### config.mk
export PLATFORM = ihp-sg13g2
export DESIGN_NAME = cell_stim_sweeper
export DESIGN_NICKNAME = d
export VERILOG_FILES = /design/src/rtl/cell_stim_sweeper.sv
export SDC_FILE = /design/constraint.sdc
export NUM_CORES = 1
export LEC_CHECK = 0
export BUFFER_PORTS_ARGS = -buffer_cell sg13g2_buf_4
export CORE_MARGIN = 20
export CORE_UTILIZATION = 38
export CTS_BUF_LIST = sg13g2_buf_8
export CTS_CLUSTER_DIAMETER = 40
export DETAILED_ROUTE_END_ITERATION = 10
export GPL_ROUTABILITY_DRIVEN = 0
export PLACE_DENSITY = 0.68
export RECOVER_POWER = 100
export SETUP_SLACK_MARGIN = 0.02
export SLEW_MARGIN = 20
export SYNTH_ARGS = -nofsm -noshare
export SYNTH_HDL_FRONTEND = slang
export SYNTH_SLANG_ARGS = --single-unit
### constraint.sdc
create_clock -name CLK -period 1.44 [get_ports CLK]
set_input_delay 0.072 -clock CLK [delete_from_list [all_inputs] [get_ports CLK]]
set_output_delay 0.072 -clock CLK [all_outputs]
set_load 0.05 [all_outputs]
### src/rtl/cell_stim_sweeper.sv
// Purpose : exhaustively sweeps a 1..4-input logic cell and checks its Y output against a truth table.
// Latency : DONE pulses 2^N_IN*(SETTLE+1) cycles after the START-accept edge.
// Backpres: none; START is only looked at in IDLE, and Y is sampled once per vector.
//
// Ports:
//   CLK      in   sole clock, rising edge
//   RN       in   synchronous active-low reset
//   START    in   sweep request (IDLE only)
//   Y        in   cell-under-test output, already synchronous to CLK
//   VEC      out  cell inputs A=VEC[0], B=VEC[1], C=VEC[2], D=VEC[3]
//   BUSY     out  high while driving or sampling a vector
//   DONE     out  one-cycle pulse at sweep end
//   ERRCNT   out  mismatch count, 0..16
//   FAIL     out  ERRCNT nonzero
//   FIRSTBAD out  VEC value of the first mismatch, 0 when none
//
// Build option: define SWEEP_GRAY_EN to sweep in reflected Gray order instead of binary.

module cell_stim_sweeper #(
    parameter int          N_IN   = 4,
    parameter int          SETTLE = 2,
    parameter logic [15:0] TT     = 16'h0777
) (
    input  logic       CLK,
    input  logic       RN,
    input  logic       START,
    input  logic       Y,
    output logic [3:0] VEC,
    output logic       BUSY,
    output logic       DONE,
    output logic [4:0] ERRCNT,
    output logic       FAIL,
    output logic [3:0] FIRSTBAD
);

    typedef enum logic [1:0] {
        S_IDLE   = 2'd0,
        S_DRIVE  = 2'd1,
        S_SAMPLE = 2'd2,
        S_DONE   = 2'd3
    } state_t;

    localparam logic [3:0] LAST_IDX    = 4'((1 << N_IN) - 1);
    localparam logic [3:0] SETTLE_LAST = 4'(SETTLE - 1);

    state_t     r_state;
    state_t     w_state_nxt;
    logic [3:0] r_idx;       // sequence position, always binary
    logic [3:0] r_cnt;       // settle counter within DRIVE
    logic [4:0] r_errcnt;
    logic [3:0] r_firstbad;

    logic [3:0] w_vec;
    logic       w_last;
    logic       w_busy;
    logic       w_done;
    logic       w_accept;
    logic       w_mismatch;

    // The index never exceeds 2^N_IN-1, so both mappings keep bits at or
    // above N_IN at zero without extra masking.
`ifdef SWEEP_GRAY_EN
    assign w_vec = r_idx ^ (r_idx >> 1);
`else
    assign w_vec = r_idx;
`endif

    assign w_last = (r_idx == LAST_IDX);

    always_ff @(posedge CLK) begin
        if (!RN) begin
            r_state <= S_IDLE;
        end else begin
            r_state <= w_state_nxt;
        end
    end

    always_comb begin
        w_state_nxt = r_state;
        w_busy      = 1'b0;
        w_done      = 1'b0;
        w_accept    = 1'b0;
        w_mismatch  = 1'b0;
        case (r_state)
            S_IDLE: begin
                if (START) begin
                    w_accept    = 1'b1;
                    w_state_nxt = S_DRIVE;
                end
            end
            S_DRIVE: begin
                w_busy = 1'b1;
                if (r_cnt == SETTLE_LAST) begin
                    w_state_nxt = S_SAMPLE;
                end
            end
            S_SAMPLE: begin
                w_busy      = 1'b1;
                // TT is indexed by the value actually on the pins, so Gray
                // order needs no table remapping.
                w_mismatch  = (Y != TT[w_vec]);
                w_state_nxt = w_last ? S_DONE : S_DRIVE;
            end
            S_DONE: begin
                w_done      = 1'b1;
                w_state_nxt = S_IDLE;
            end
            default: begin
                w_state_nxt = S_IDLE;
            end
        endcase
    end

    always_ff @(posedge CLK) begin
        if (!RN) begin
            r_idx      <= 4'd0;
            r_cnt      <= 4'd0;
            r_errcnt   <= 5'd0;
            r_firstbad <= 4'd0;
        end else begin
            case (r_state)
                S_IDLE: begin
                    if (w_accept) begin
                        r_idx      <= 4'd0;
                        r_cnt      <= 4'd0;
                        r_errcnt   <= 5'd0;
                        r_firstbad <= 4'd0;
                    end
                end
                S_DRIVE: begin
                    r_cnt <= (r_cnt == SETTLE_LAST) ? 4'd0 : r_cnt + 4'd1;
                end
                S_SAMPLE: begin
                    r_cnt <= 4'd0;
                    if (w_mismatch) begin
                        r_errcnt <= r_errcnt + 5'd1;
                        if (r_errcnt == 5'd0) begin
                            r_firstbad <= w_vec;
                        end
                    end
                    if (!w_last) begin
                        r_idx <= r_idx + 4'd1;
                    end
                end
                S_DONE: begin
                    r_idx <= 4'd0;
                end
                default: begin
                    r_idx <= 4'd0;
                end
            endcase
        end
    end

    assign VEC      = w_vec;
    assign BUSY     = w_busy;
    assign DONE     = w_done;
    assign ERRCNT   = r_errcnt;
    assign FAIL     = (r_errcnt != 5'd0);
    assign FIRSTBAD = r_firstbad;

endmodule
==> metrics.cfg, run 1 <==
[cells_and_area]
multi_input_area_mm2 = 0.001118
antenna_cells = 0
drive_gt1_share_pct = 5.446
final_common_cell = buf_1
fin_area_mm2 = 0.002644
fillerInstances = 330
synthToLayoutAreaGrowth_pct = 19.13
regArea_um2 = 979.8
layout_common_cells = 25 x buf_1, 20 x dfrbpq_1, 20 x tiehi, 19 x o21ai_1
num-nets-final = 208

[floorplan]
initial_core_util_pct = 40.74
rows = 19
die_h_um = 116.4
io_pins = 20
dieArea_mm2 = 0.01355
fp.coreArea_mm2 = 0.005447
tap_cells = 0
die_w_um = 116.4

[drt]
antenna_left = 0
drt_pass1_iterations = 4
viasPerCell = 5.817
drt_iter0_drc = 70
drt-total-wl_mm = 4.134
wl_per_cell_um = 20.47
drc = 0
vias = 1175

[clock_network]
cts_root_buf = buf_8
clk_pin_slew_ps = 30
numCtsBuffers = 5
cts_hold_buf = 0
cts_tree = built
htree_levels = 2
clock_latency_ps = 140
cts_setup_buffers = 0
cts_max_path_buffers = 2
clock_sinks = 20
cts_resized = 0

[timing]
slew_headroom_pct = 86.22
tightest_slew_ps = 345.4
slew_viol_final = 0
finalCriticalPeriod_ps = 1140
finalCritPeriodShare_pct = 79.20
clock.fmax_mhz = 876.9
fin_setup_tns_ps = 0
hold_viol_final = 0
setup_violations = 0
drv_fanout = 0
rsz0062_at_grt = no
skew_ps = 2.952

[flow_run]
maxCapViolCount = 0

[critical_path]
cp_max_fo = 6
r2r_setup_slack_ps = 340
r2r_start = ERRCNT[1]
path_cells = buf_1, nand2b_1, buf_1, nand2_1, buf_1
crit_path_top_delay_cell = dfrbpq_1
critPathMaxStageDelay_ps = 210
critPathArrivalTime_ps = 1070
crit_type = reg2out
worstReg2RegEnd = FIRSTBAD[0]
cp-start-kind = flip-flop
end_kind = primary output
reg2regPathDepth = 4
crit_path_frequent_cell = buf_1
critPathRequiredTime_ps = 1370

[logic_synthesis]
netlist_instances = 154
postSynthAreaPerCell_um2 = 14.41
ys_ff_latch = 20
syn_area_mm2 = 0.002219
synth-seq-area-share_pct = 44.16
ys.flop_type = dfrbpq_1
yosys_warnings = 1
yosysUniqueCellTypes = 28

[power]
powerDensity_mw_per_mm2 = 489.6
p_total_mw = 1.294
ir_drop_uv = 4992
p_leak_nw = 185.0

[placement]
dp_hpwl_mm = 3.263
port_buffers = 19
postPlaceCellArea_mm2 = 0.002645

[run_status]
status = completed

[hold_path]
hp-class = in2reg
min_from = RN
worstHoldEndpoint = ERRCNT[1]
hold_path_depth = 3

[global_routing]
grt_max_degree = 9
grt_pass1_wl_mm = 6.818
antenna_found_initial = 0
groute.usage.overall_pct = 4.458
overflow = 0
grt_pass1_vias = 1137

critical path, delay by kind of cell, from the launching register on:
kind                   cells  cell delay [ps]
AND/OR/NAND/NOR            2              210
flip-flops                 1              210
buffers and inverters      3              500
layer usage:
layer | track usage, % | share of wire [%] | up-vias | routed length, µm
Metal1 | - | - | 631 | -
Metal5 | 0 | 0 | - | 0
Metal3 | 7.135 | 45 | 22 | 1870
Metal2 | 11.18 | 52 | 522 | 2155
Metal4 | 0 | 2.6 | 0 | 108
worst max path at each step:
stage                           from          end  slack, ps  depth (start not counted)
final                     r_state[1]         BUSY        300                          5
after global routing      r_state[1]         BUSY        230                          5
after CTS                 r_state[1]         BUSY        380                          5
after detailed placement  r_state[1]  FIRSTBAD[2]        390                          5
after global placement    r_state[1]  FIRSTBAD[0]        410                          5
after floorplan            ERRCNT[0]  FIRSTBAD[0]        200                          4
metrics by stage:
step                      utilization [%]  setup slack, ps  hold WS, ps  instances
final                               48.53            299.6        140.1        202
after global placement              48.57            405.1        267.6        197
after detailed placement            48.57            390.9        286.3        197
after floorplan                         -            203.9        209.8        173
after CTS                           50.73            375.8        132.1        202
after global routing                48.53            233.5        145.0        202
cell usage after synthesis (all sizes together) (5+ instances only):
master	instances	area, µm²
and2	13	117.9
a21oi	15	136.1
o21ai	19	172.4
inv	8	43.55
dfrbpq	20	979.8
buf	5	59.88
nand2	16	119.8
nand4	7	76.20
nor3	5	45.36
nor2	12	87.09
nand2b	8	72.58
power by group:
part	internal, mW	switching [mW]
combinational	0.0414	0.0875
sequential	0.763	0.00827
clock	0.255	0.139
logic make-up (layout without fill, tap and decap cells):
family | Yosys count | in the layout | share of synthesized area (%)
other cells | 1 | 20 | 0.3271
buf+inv | 13 | 42 | 4.661
xor+xnor | 1 | 1 | 0.6542
compound gates | 43 | 43 | 18.97
flops | 20 | 20 | 44.16
simple gates | 75 | 75 | 30.42
mux | 1 | 1 | 0.8177
flip-flops by register name, indices dropped and copies added (netlist names), named ones only:
| signal | count |
|---|---|
| ERRCNT | 5 |
| FIRSTBAD | 4 |
| VEC | 4 |
| r_cnt | 4 |
| r_state | 2 |
layout make-up:
class | count | area share, %
multi-input cells | 120 | 42.28
repair buffers | 29 | 9.060
flip-flops and latches | 20 | 37.06
tie cells | 20 | 5.491
inverters | 8 | 1.647
clock buffers | 5 | 4.461
(Power assumes the default switching activity.)
==> run 2: changes to the inputs <==
--- a/config.mk
+++ b/config.mk
@@ -12,7 +12,7 @@
 export CTS_CLUSTER_DIAMETER = 40
 export DETAILED_ROUTE_END_ITERATION = 10
 export GPL_ROUTABILITY_DRIVEN = 0
-export PLACE_DENSITY = 0.68
+export PLACE_DENSITY = 0.71
 export RECOVER_POWER = 100
 export SETUP_SLACK_MARGIN = 0.02
 export SLEW_MARGIN = 20
==> constraint.sdc (replaced) <==
create_clock -name CLK -period 1 [get_ports CLK]
set_input_delay 0.05 -clock CLK [delete_from_list [all_inputs] [get_ports CLK]]
set_output_delay 0.05 -clock CLK [all_outputs]
set_load 0.05 [all_outputs]
==> run 2 against run 1 <==
Sequential cell count is the same. Register-to-register slack worse by 280 ps. Die area did not move. Cell count up 6.9%. Worst hold slack worse by 4.2 ps. Sequential share of layout area down 1.7 points. Critical path type is now reg2reg. Largest power group unchanged.
==> metrics.cfg, run 2 (synthesis gave the netlist of run 1 again) <==
[critical_path]
path_buf_inv = 2  ; was 3
critPathArrivalTime_ps = 950  ; was 1070 ps
cp_max_fo = 7  ; was 6
critPathMaxStageDelay_ps = 220  ; was 210 ps
cp-start-kind = flip-flop  ; unchanged
crit_type = reg2reg  ; was reg2out
crit_path_top_delay_cell = dfrbpq_2  ; was dfrbpq_1
end_kind = flip-flop  ; was primary output
path_cells = nor2b_2, buf_1, a221oi_1, buf_2, o21ai_1  ; was buf_1, nand2b_1, buf_1, nand2_1, buf_1
critPathRequiredTime_ps = 1010  ; was 1370 ps
critPathTopFamily = buffers and inverters  ; unchanged

[drt]
wl_per_cell_um = 20.25  ; was 20.47 µm
drc = 0  ; unchanged
drt_iter0_drc = 83  ; was 70
antenna_left = 0  ; unchanged
vias = 1239  ; was 1175
drt_pass1_iterations = 4  ; unchanged
viasPerCell = 5.736  ; was 5.817
drt-total-wl_mm = 4.374  ; was 4.134 mm

[placement]
dp_hpwl_mm = 3.442  ; was 3.263 mm
postPlaceCellArea_mm2 = 0.002711  ; was 0.002645 mm²
place_ws_ps = 15.79  ; was 390.9 ps
dp_cells = 204  ; was 197
port_buffers = 19  ; unchanged

[timing]
fin_ws_ps = 57.83  ; was 299.6 ps
slew_viol_final = 0  ; unchanged
finalCriticalPeriod_ps = 942.2
fin_setup_tns_ps = 0  ; unchanged
setup_violations = 0  ; unchanged
tightest_slew_ps = 277.7  ; was 345.4 ps
finalCritPeriodShare_pct = 94.22
hold_viol_final = 0  ; unchanged
drv_fanout = 0  ; unchanged
clock.fmax_mhz = 1061
slew_headroom_pct = 88.93  ; was 86.22%
skew_ps = 1.617  ; was 2.952 ps
rsz0062_at_grt = no  ; unchanged

[floorplan]
rows = 19  ; unchanged
tap_cells = 0  ; unchanged
io_pins = 20  ; unchanged
initial_core_util_pct = 40.74  ; unchanged
die_h_um = 116.4  ; unchanged
die_w_um = 116.4  ; unchanged
fp.coreArea_mm2 = 0.005447  ; unchanged
dieArea_mm2 = 0.01355  ; unchanged

[clock_network]
clock_latency_ps = 140  ; about the same
clk_pin_slew_ps = 30  ; about the same
cts_max_path_buffers = 2  ; unchanged
htree_levels = 2  ; unchanged
cts_root_buf = buf_8  ; unchanged
cts_tree = built  ; unchanged
clock_sinks = 20  ; unchanged
cts_hold_buf = 0  ; unchanged
numCtsBuffers = 5  ; unchanged

[hold_path]
hp-class = in2reg  ; unchanged

[power]
ir_drop_uv = 3468  ; was 4992 µV
powerDensity_mw_per_mm2 = 687.4  ; was 489.6 mW/mm²
p_leak_nw = 174.3  ; was 185.0 nW
p_total_mw = 1.923  ; was 1.294 mW

[cells_and_area]
drive_gt1_share_pct = 11.57  ; was 5.446%
stdcell_count = 216  ; was 202
antenna_cells = 0  ; unchanged
synthToLayoutAreaGrowth_pct = 26.08  ; was 19.13%
fin_area_mm2 = 0.002798  ; was 0.002644 mm²
fillerInstances = 342  ; was 330
final_common_cell = buf_1  ; unchanged
num-nets-final = 219  ; was 208
layout_common_cells = 31 x buf_1, 20 x tiehi, 19 x o21ai_1, 15 x dfrbpq_1  ; was 25 x buf_1, 20 x dfrbpq_1, 20 x tiehi, 19 x o21ai_1
largest_register_ffs = 5  ; unchanged

[run_status]
status = completed  ; unchanged

[global_routing]
grt_pass1_wl_mm = 6.969  ; was 6.818 mm
antenna_found_initial = 0  ; unchanged
groute.usage.overall_pct = 4.556  ; was 4.458%
overflow = 0  ; unchanged
grt_max_degree = 9  ; unchanged
grt_pass1_vias = 1163  ; was 1137

[flow_run]
maxCapViolCount = 0  ; unchanged

run 2: area by class of cell:
class                      count  area (µm²)  area share [%]
multi-input combinational    120        1143           40.86
sequential                    20       988.8           35.34
timing repair buffer          40       342.9           12.26
tie                           20       145.2           5.188
clock buffer                   5       117.9           4.215
inverter                       8       43.55           1.556
clock inverter                 3       16.33          0.5837
run 2: timing repair:
action | in CTS | in global routing
setup endpoints to repair | 2 | 13
gates resized for setup | 0 | 8
setup buffers | 2 | 2
pin swaps | 1 | 2
run 2: power by group:
part	switching, mW	internal (mW)
Combinational	0.135	0.0827
Clock	0.214	0.377
Sequential	0.0139	1.10
Total	0.362	1.56
run 2: path summary, 6_finish.rpt:
check | start | endpoint | slack, ps | depth (start not counted)
setup / recovery | r_state[1] | FIRSTBAD[2] | 60 | 5
hold / removal | RN | ERRCNT[0] | 140 | 3
setup reg to reg | r_state[1] | FIRSTBAD[2] | 60 | 5
hold reg to reg | FIRSTBAD[3] | FIRSTBAD[3] | 300 | 2
run 2: tightest hold or removal path: cells and delay by family:
family	cells	cell delay (ps)
buffers and inverters	2	130
AO/OA/AOI/OAI	1	50
run 2: routing by layer:
layer | GRT usage [%] | routed length (µm) | part of all wire (%)
Metal5 | 0 | 0 | 0
Metal3 | 6.797 | 1943 | 44
Metal4 | 0 | 99 | 2.3
Metal2 | 12.09 | 2331 | 53
run 2: through the flow:
stage / utilization [%] / hold slack, ps
after global routing: 51.37 / 158.3
after detailed placement: 49.77 / 286.8
final: 51.37 / 135.9
after CTS: 52.53 / 136.8
after floorplan: - / 187.8
after global placement: 49.77 / 274.9
==> run 3: changes to the inputs <==
--- a/config.mk
+++ b/config.mk
@@ -8,7 +8,7 @@
 export BUFFER_PORTS_ARGS = -buffer_cell sg13g2_buf_4
 export CORE_MARGIN = 20
 export CORE_UTILIZATION = 38
-export CTS_BUF_LIST = sg13g2_buf_8
+export CTS_BUF_LIST = sg13g2_buf_2 sg13g2_buf_4 sg13g2_buf_8
 export CTS_CLUSTER_DIAMETER = 40
 export DETAILED_ROUTE_END_ITERATION = 10
 export GPL_ROUTABILITY_DRIVEN = 0
==> run 3 against run 2 <==
Sequential cell count is the same. Critical endpoint unchanged. Non-clock buffer count grew 4. Cell count grew 1.9%. Highest routed layer unchanged. Worst hold slack lost 52 ps.
==> metrics.cfg, run 3 (synthesis gave the netlist of run 1 again) <==
[cells_and_area]
drive_gt1_share_pct = 14.09  ; was 11.57%
fin_area_mm2 = 0.002805  ; was 0.002798 mm²
final_common_cell = buf_1  ; unchanged
stdcell_count = 220  ; was 216
num-nets-final = 223  ; was 219
largest_register_ffs = 5  ; unchanged
antenna_cells = 0  ; unchanged
layout_common_cells = 33 x buf_1, 20 x tiehi, 19 x o21ai_1, 15 x dfrbpq_1  ; was 31 x buf_1, 20 x tiehi, 19 x o21ai_1, 15 x dfrbpq_1
synthToLayoutAreaGrowth_pct = 26.41  ; was 26.08%

[placement]
place_ws_ps = 15.79  ; unchanged
dp_cells = 204  ; unchanged
postPlaceCellArea_mm2 = 0.002711  ; unchanged
dp_hpwl_mm = 3.442  ; unchanged
port_buffers = 19  ; unchanged

[timing]
slew_headroom_pct = 88.07  ; was 88.93%
finalCriticalPeriod_ps = 945.8  ; was 942.2 ps
skew_ps = 5.285  ; was 1.617 ps
setup_violations = 0  ; unchanged
hold_viol_final = 0  ; unchanged
drv_fanout = 0  ; unchanged
fin_ws_ps = 54.22  ; was 57.83 ps
finalCritPeriodShare_pct = 94.58  ; was 94.22%
tightest_slew_ps = 299.2  ; was 277.7 ps
rsz0062_at_grt = yes  ; was no
slew_viol_final = 0  ; unchanged
clock.fmax_mhz = 1057  ; was 1061 MHz

[clock_network]
cts_tree = built  ; unchanged
clk_pin_slew_ps = 40  ; was 30 ps
cts_max_path_buffers = 2  ; unchanged
numCtsBuffers = 5  ; unchanged
htree_levels = 2  ; unchanged
clock_latency_ps = 190  ; was 140 ps
clock_sinks = 20  ; unchanged
cts_root_buf = buf_4  ; was buf_8

[power]
p_comb_share_pct = 13.0  ; was 11.3%
p_leak_nw = 171.8  ; was 174.3 nW
p_total_mw = 1.770  ; was 1.923 mW
pwr-share-clk_pct = 24.2  ; was 30.7%
pwr-share-seq_pct = 62.7  ; was 58.0%
intPower_mw = 1.429  ; was 1.561 mW
swShare_pct = 19.26  ; was 18.82%
power_switching_mw = 0.3408  ; was 0.3620 mW
powerDensity_mw_per_mm2 = 630.9  ; was 687.4 mW/mm²
ir_drop_uv = 2821  ; was 3468 µV

[drt]
wl_per_cell_um = 20.30  ; was 20.25 µm
drt-total-wl_mm = 4.467  ; was 4.374 mm
drc = 0  ; unchanged
drt_iter0_drc = 62  ; was 83
antenna_left = 0  ; unchanged
vias = 1253  ; was 1239
drt_pass1_iterations = 4  ; unchanged
viasPerCell = 5.695  ; was 5.736

[critical_path]
crit_path_top_delay_cell = dfrbpq_2  ; unchanged
critPathLaunch = r_state[1]  ; unchanged
path_cells = nor2b_2, buf_1, a221oi_1, buf_2, o21ai_1  ; unchanged
critPathMaxStageDelay_ps = 220  ; about the same
critPathTopFamily = buffers and inverters  ; unchanged
critPathRequiredTime_ps = 1060  ; was 1010 ps
cp-start-kind = flip-flop  ; unchanged
end_kind = flip-flop  ; unchanged
crit_type = reg2reg  ; unchanged
cp_max_fo = 7  ; unchanged
path_buf_inv = 2  ; unchanged
r2r_start = r_state[1]  ; unchanged
critPathArrivalTime_ps = 1000  ; was 950 ps

[global_routing]
grt_max_degree = 9  ; unchanged
grt_pass1_wl_mm = 7.034  ; was 6.969 mm
antenna_found_initial = 0  ; unchanged
groute.usage.overall_pct = 4.593  ; was 4.556%
grt_pass1_vias = 1180  ; was 1163
overflow = 0  ; unchanged

[floorplan]
die_w_um = 116.4  ; unchanged
rows = 19  ; unchanged
initial_core_util_pct = 40.74  ; unchanged
fp.coreArea_mm2 = 0.005447  ; unchanged
dieArea_mm2 = 0.01355  ; unchanged
io_pins = 20  ; unchanged
tap_cells = 0  ; unchanged
die_h_um = 116.4  ; unchanged

[flow_run]
maxCapViolCount = 0  ; unchanged

[hold_path]
min_from = RN  ; unchanged
hp-class = in2reg  ; unchanged

[run_status]
status = completed  ; unchanged

[run 3: changes by cell type in the layout (fill, tap and decap cells not counted), sizes merged]
cell	change
buf	+7
inv	-3
[run 3: through the flow]
step	hold WS (ps)	setup TNS [ps]	util, %
after floorplan	187.8	-531.2	-
after global placement	274.9	0	49.77
after detailed placement	286.8	0	49.77
after CTS	86.85	0	52.30
after global routing	102.1	0	51.50
final	83.88	0	51.50
[run 3: routing by layer]
layer,vias to the layer above,routed length [µm],GRT usage (%)
Metal1,668,-,-
Metal2,550,2342,11.88
Metal3,35,1969,7.083
Metal4,0,154,0
Metal5,-,0,0
[run 3: path summary, 6_finish.rpt]
| check | endpoint | slack (ps) | cells past startpoint |
|---|---|---|---|
| setup reg to reg | FIRSTBAD[2] | 50 | 5 |
| setup / recovery | FIRSTBAD[2] | 50 | 5 |
| hold reg to reg | FIRSTBAD[3] | 310 | 2 |
| hold / removal | ERRCNT[0] | 80 | 3 |
[run 3: final cells by class]
cell class / instances / area (µm²)
clock buffer: 8 / 99.79
fill: 350 / 2642
timing repair buffer: 44 / 386.5
sequential: 20 / 988.8
multi-input combinational: 120 / 1141
inverter: 8 / 43.55
tie: 20 / 145.2
[run 3: power groups by stage]
| stage | Clock (mW) | Sequential, mW | Combinational (mW) |
|---|---|---|---|
| global route | 0.479 | 1.11 | 0.251 |
| finish | 0.429 | 1.11 | 0.231 |
| detailed placement | 0 | 1.12 | 0.202 |
| CTS | 0.444 | 1.11 | 0.212 |
| floorplan | 0 | 1.13 | 0.134 |
| global placement | 0 | 1.12 | 0.198 |
[run 3: worst min-delay path, stage by stage]
cell	delay, ps
buf_4	60
inv_1	70
a21oi_1	50
[run 3: what timing repair did]
item / in CTS / in global routing
pin swaps: 0 / 2
hold buffers: 0 / 0
gates resized for setup: 0 / 10
setup buffers: 4 / 4
setup endpoints to repair: 4 / 12
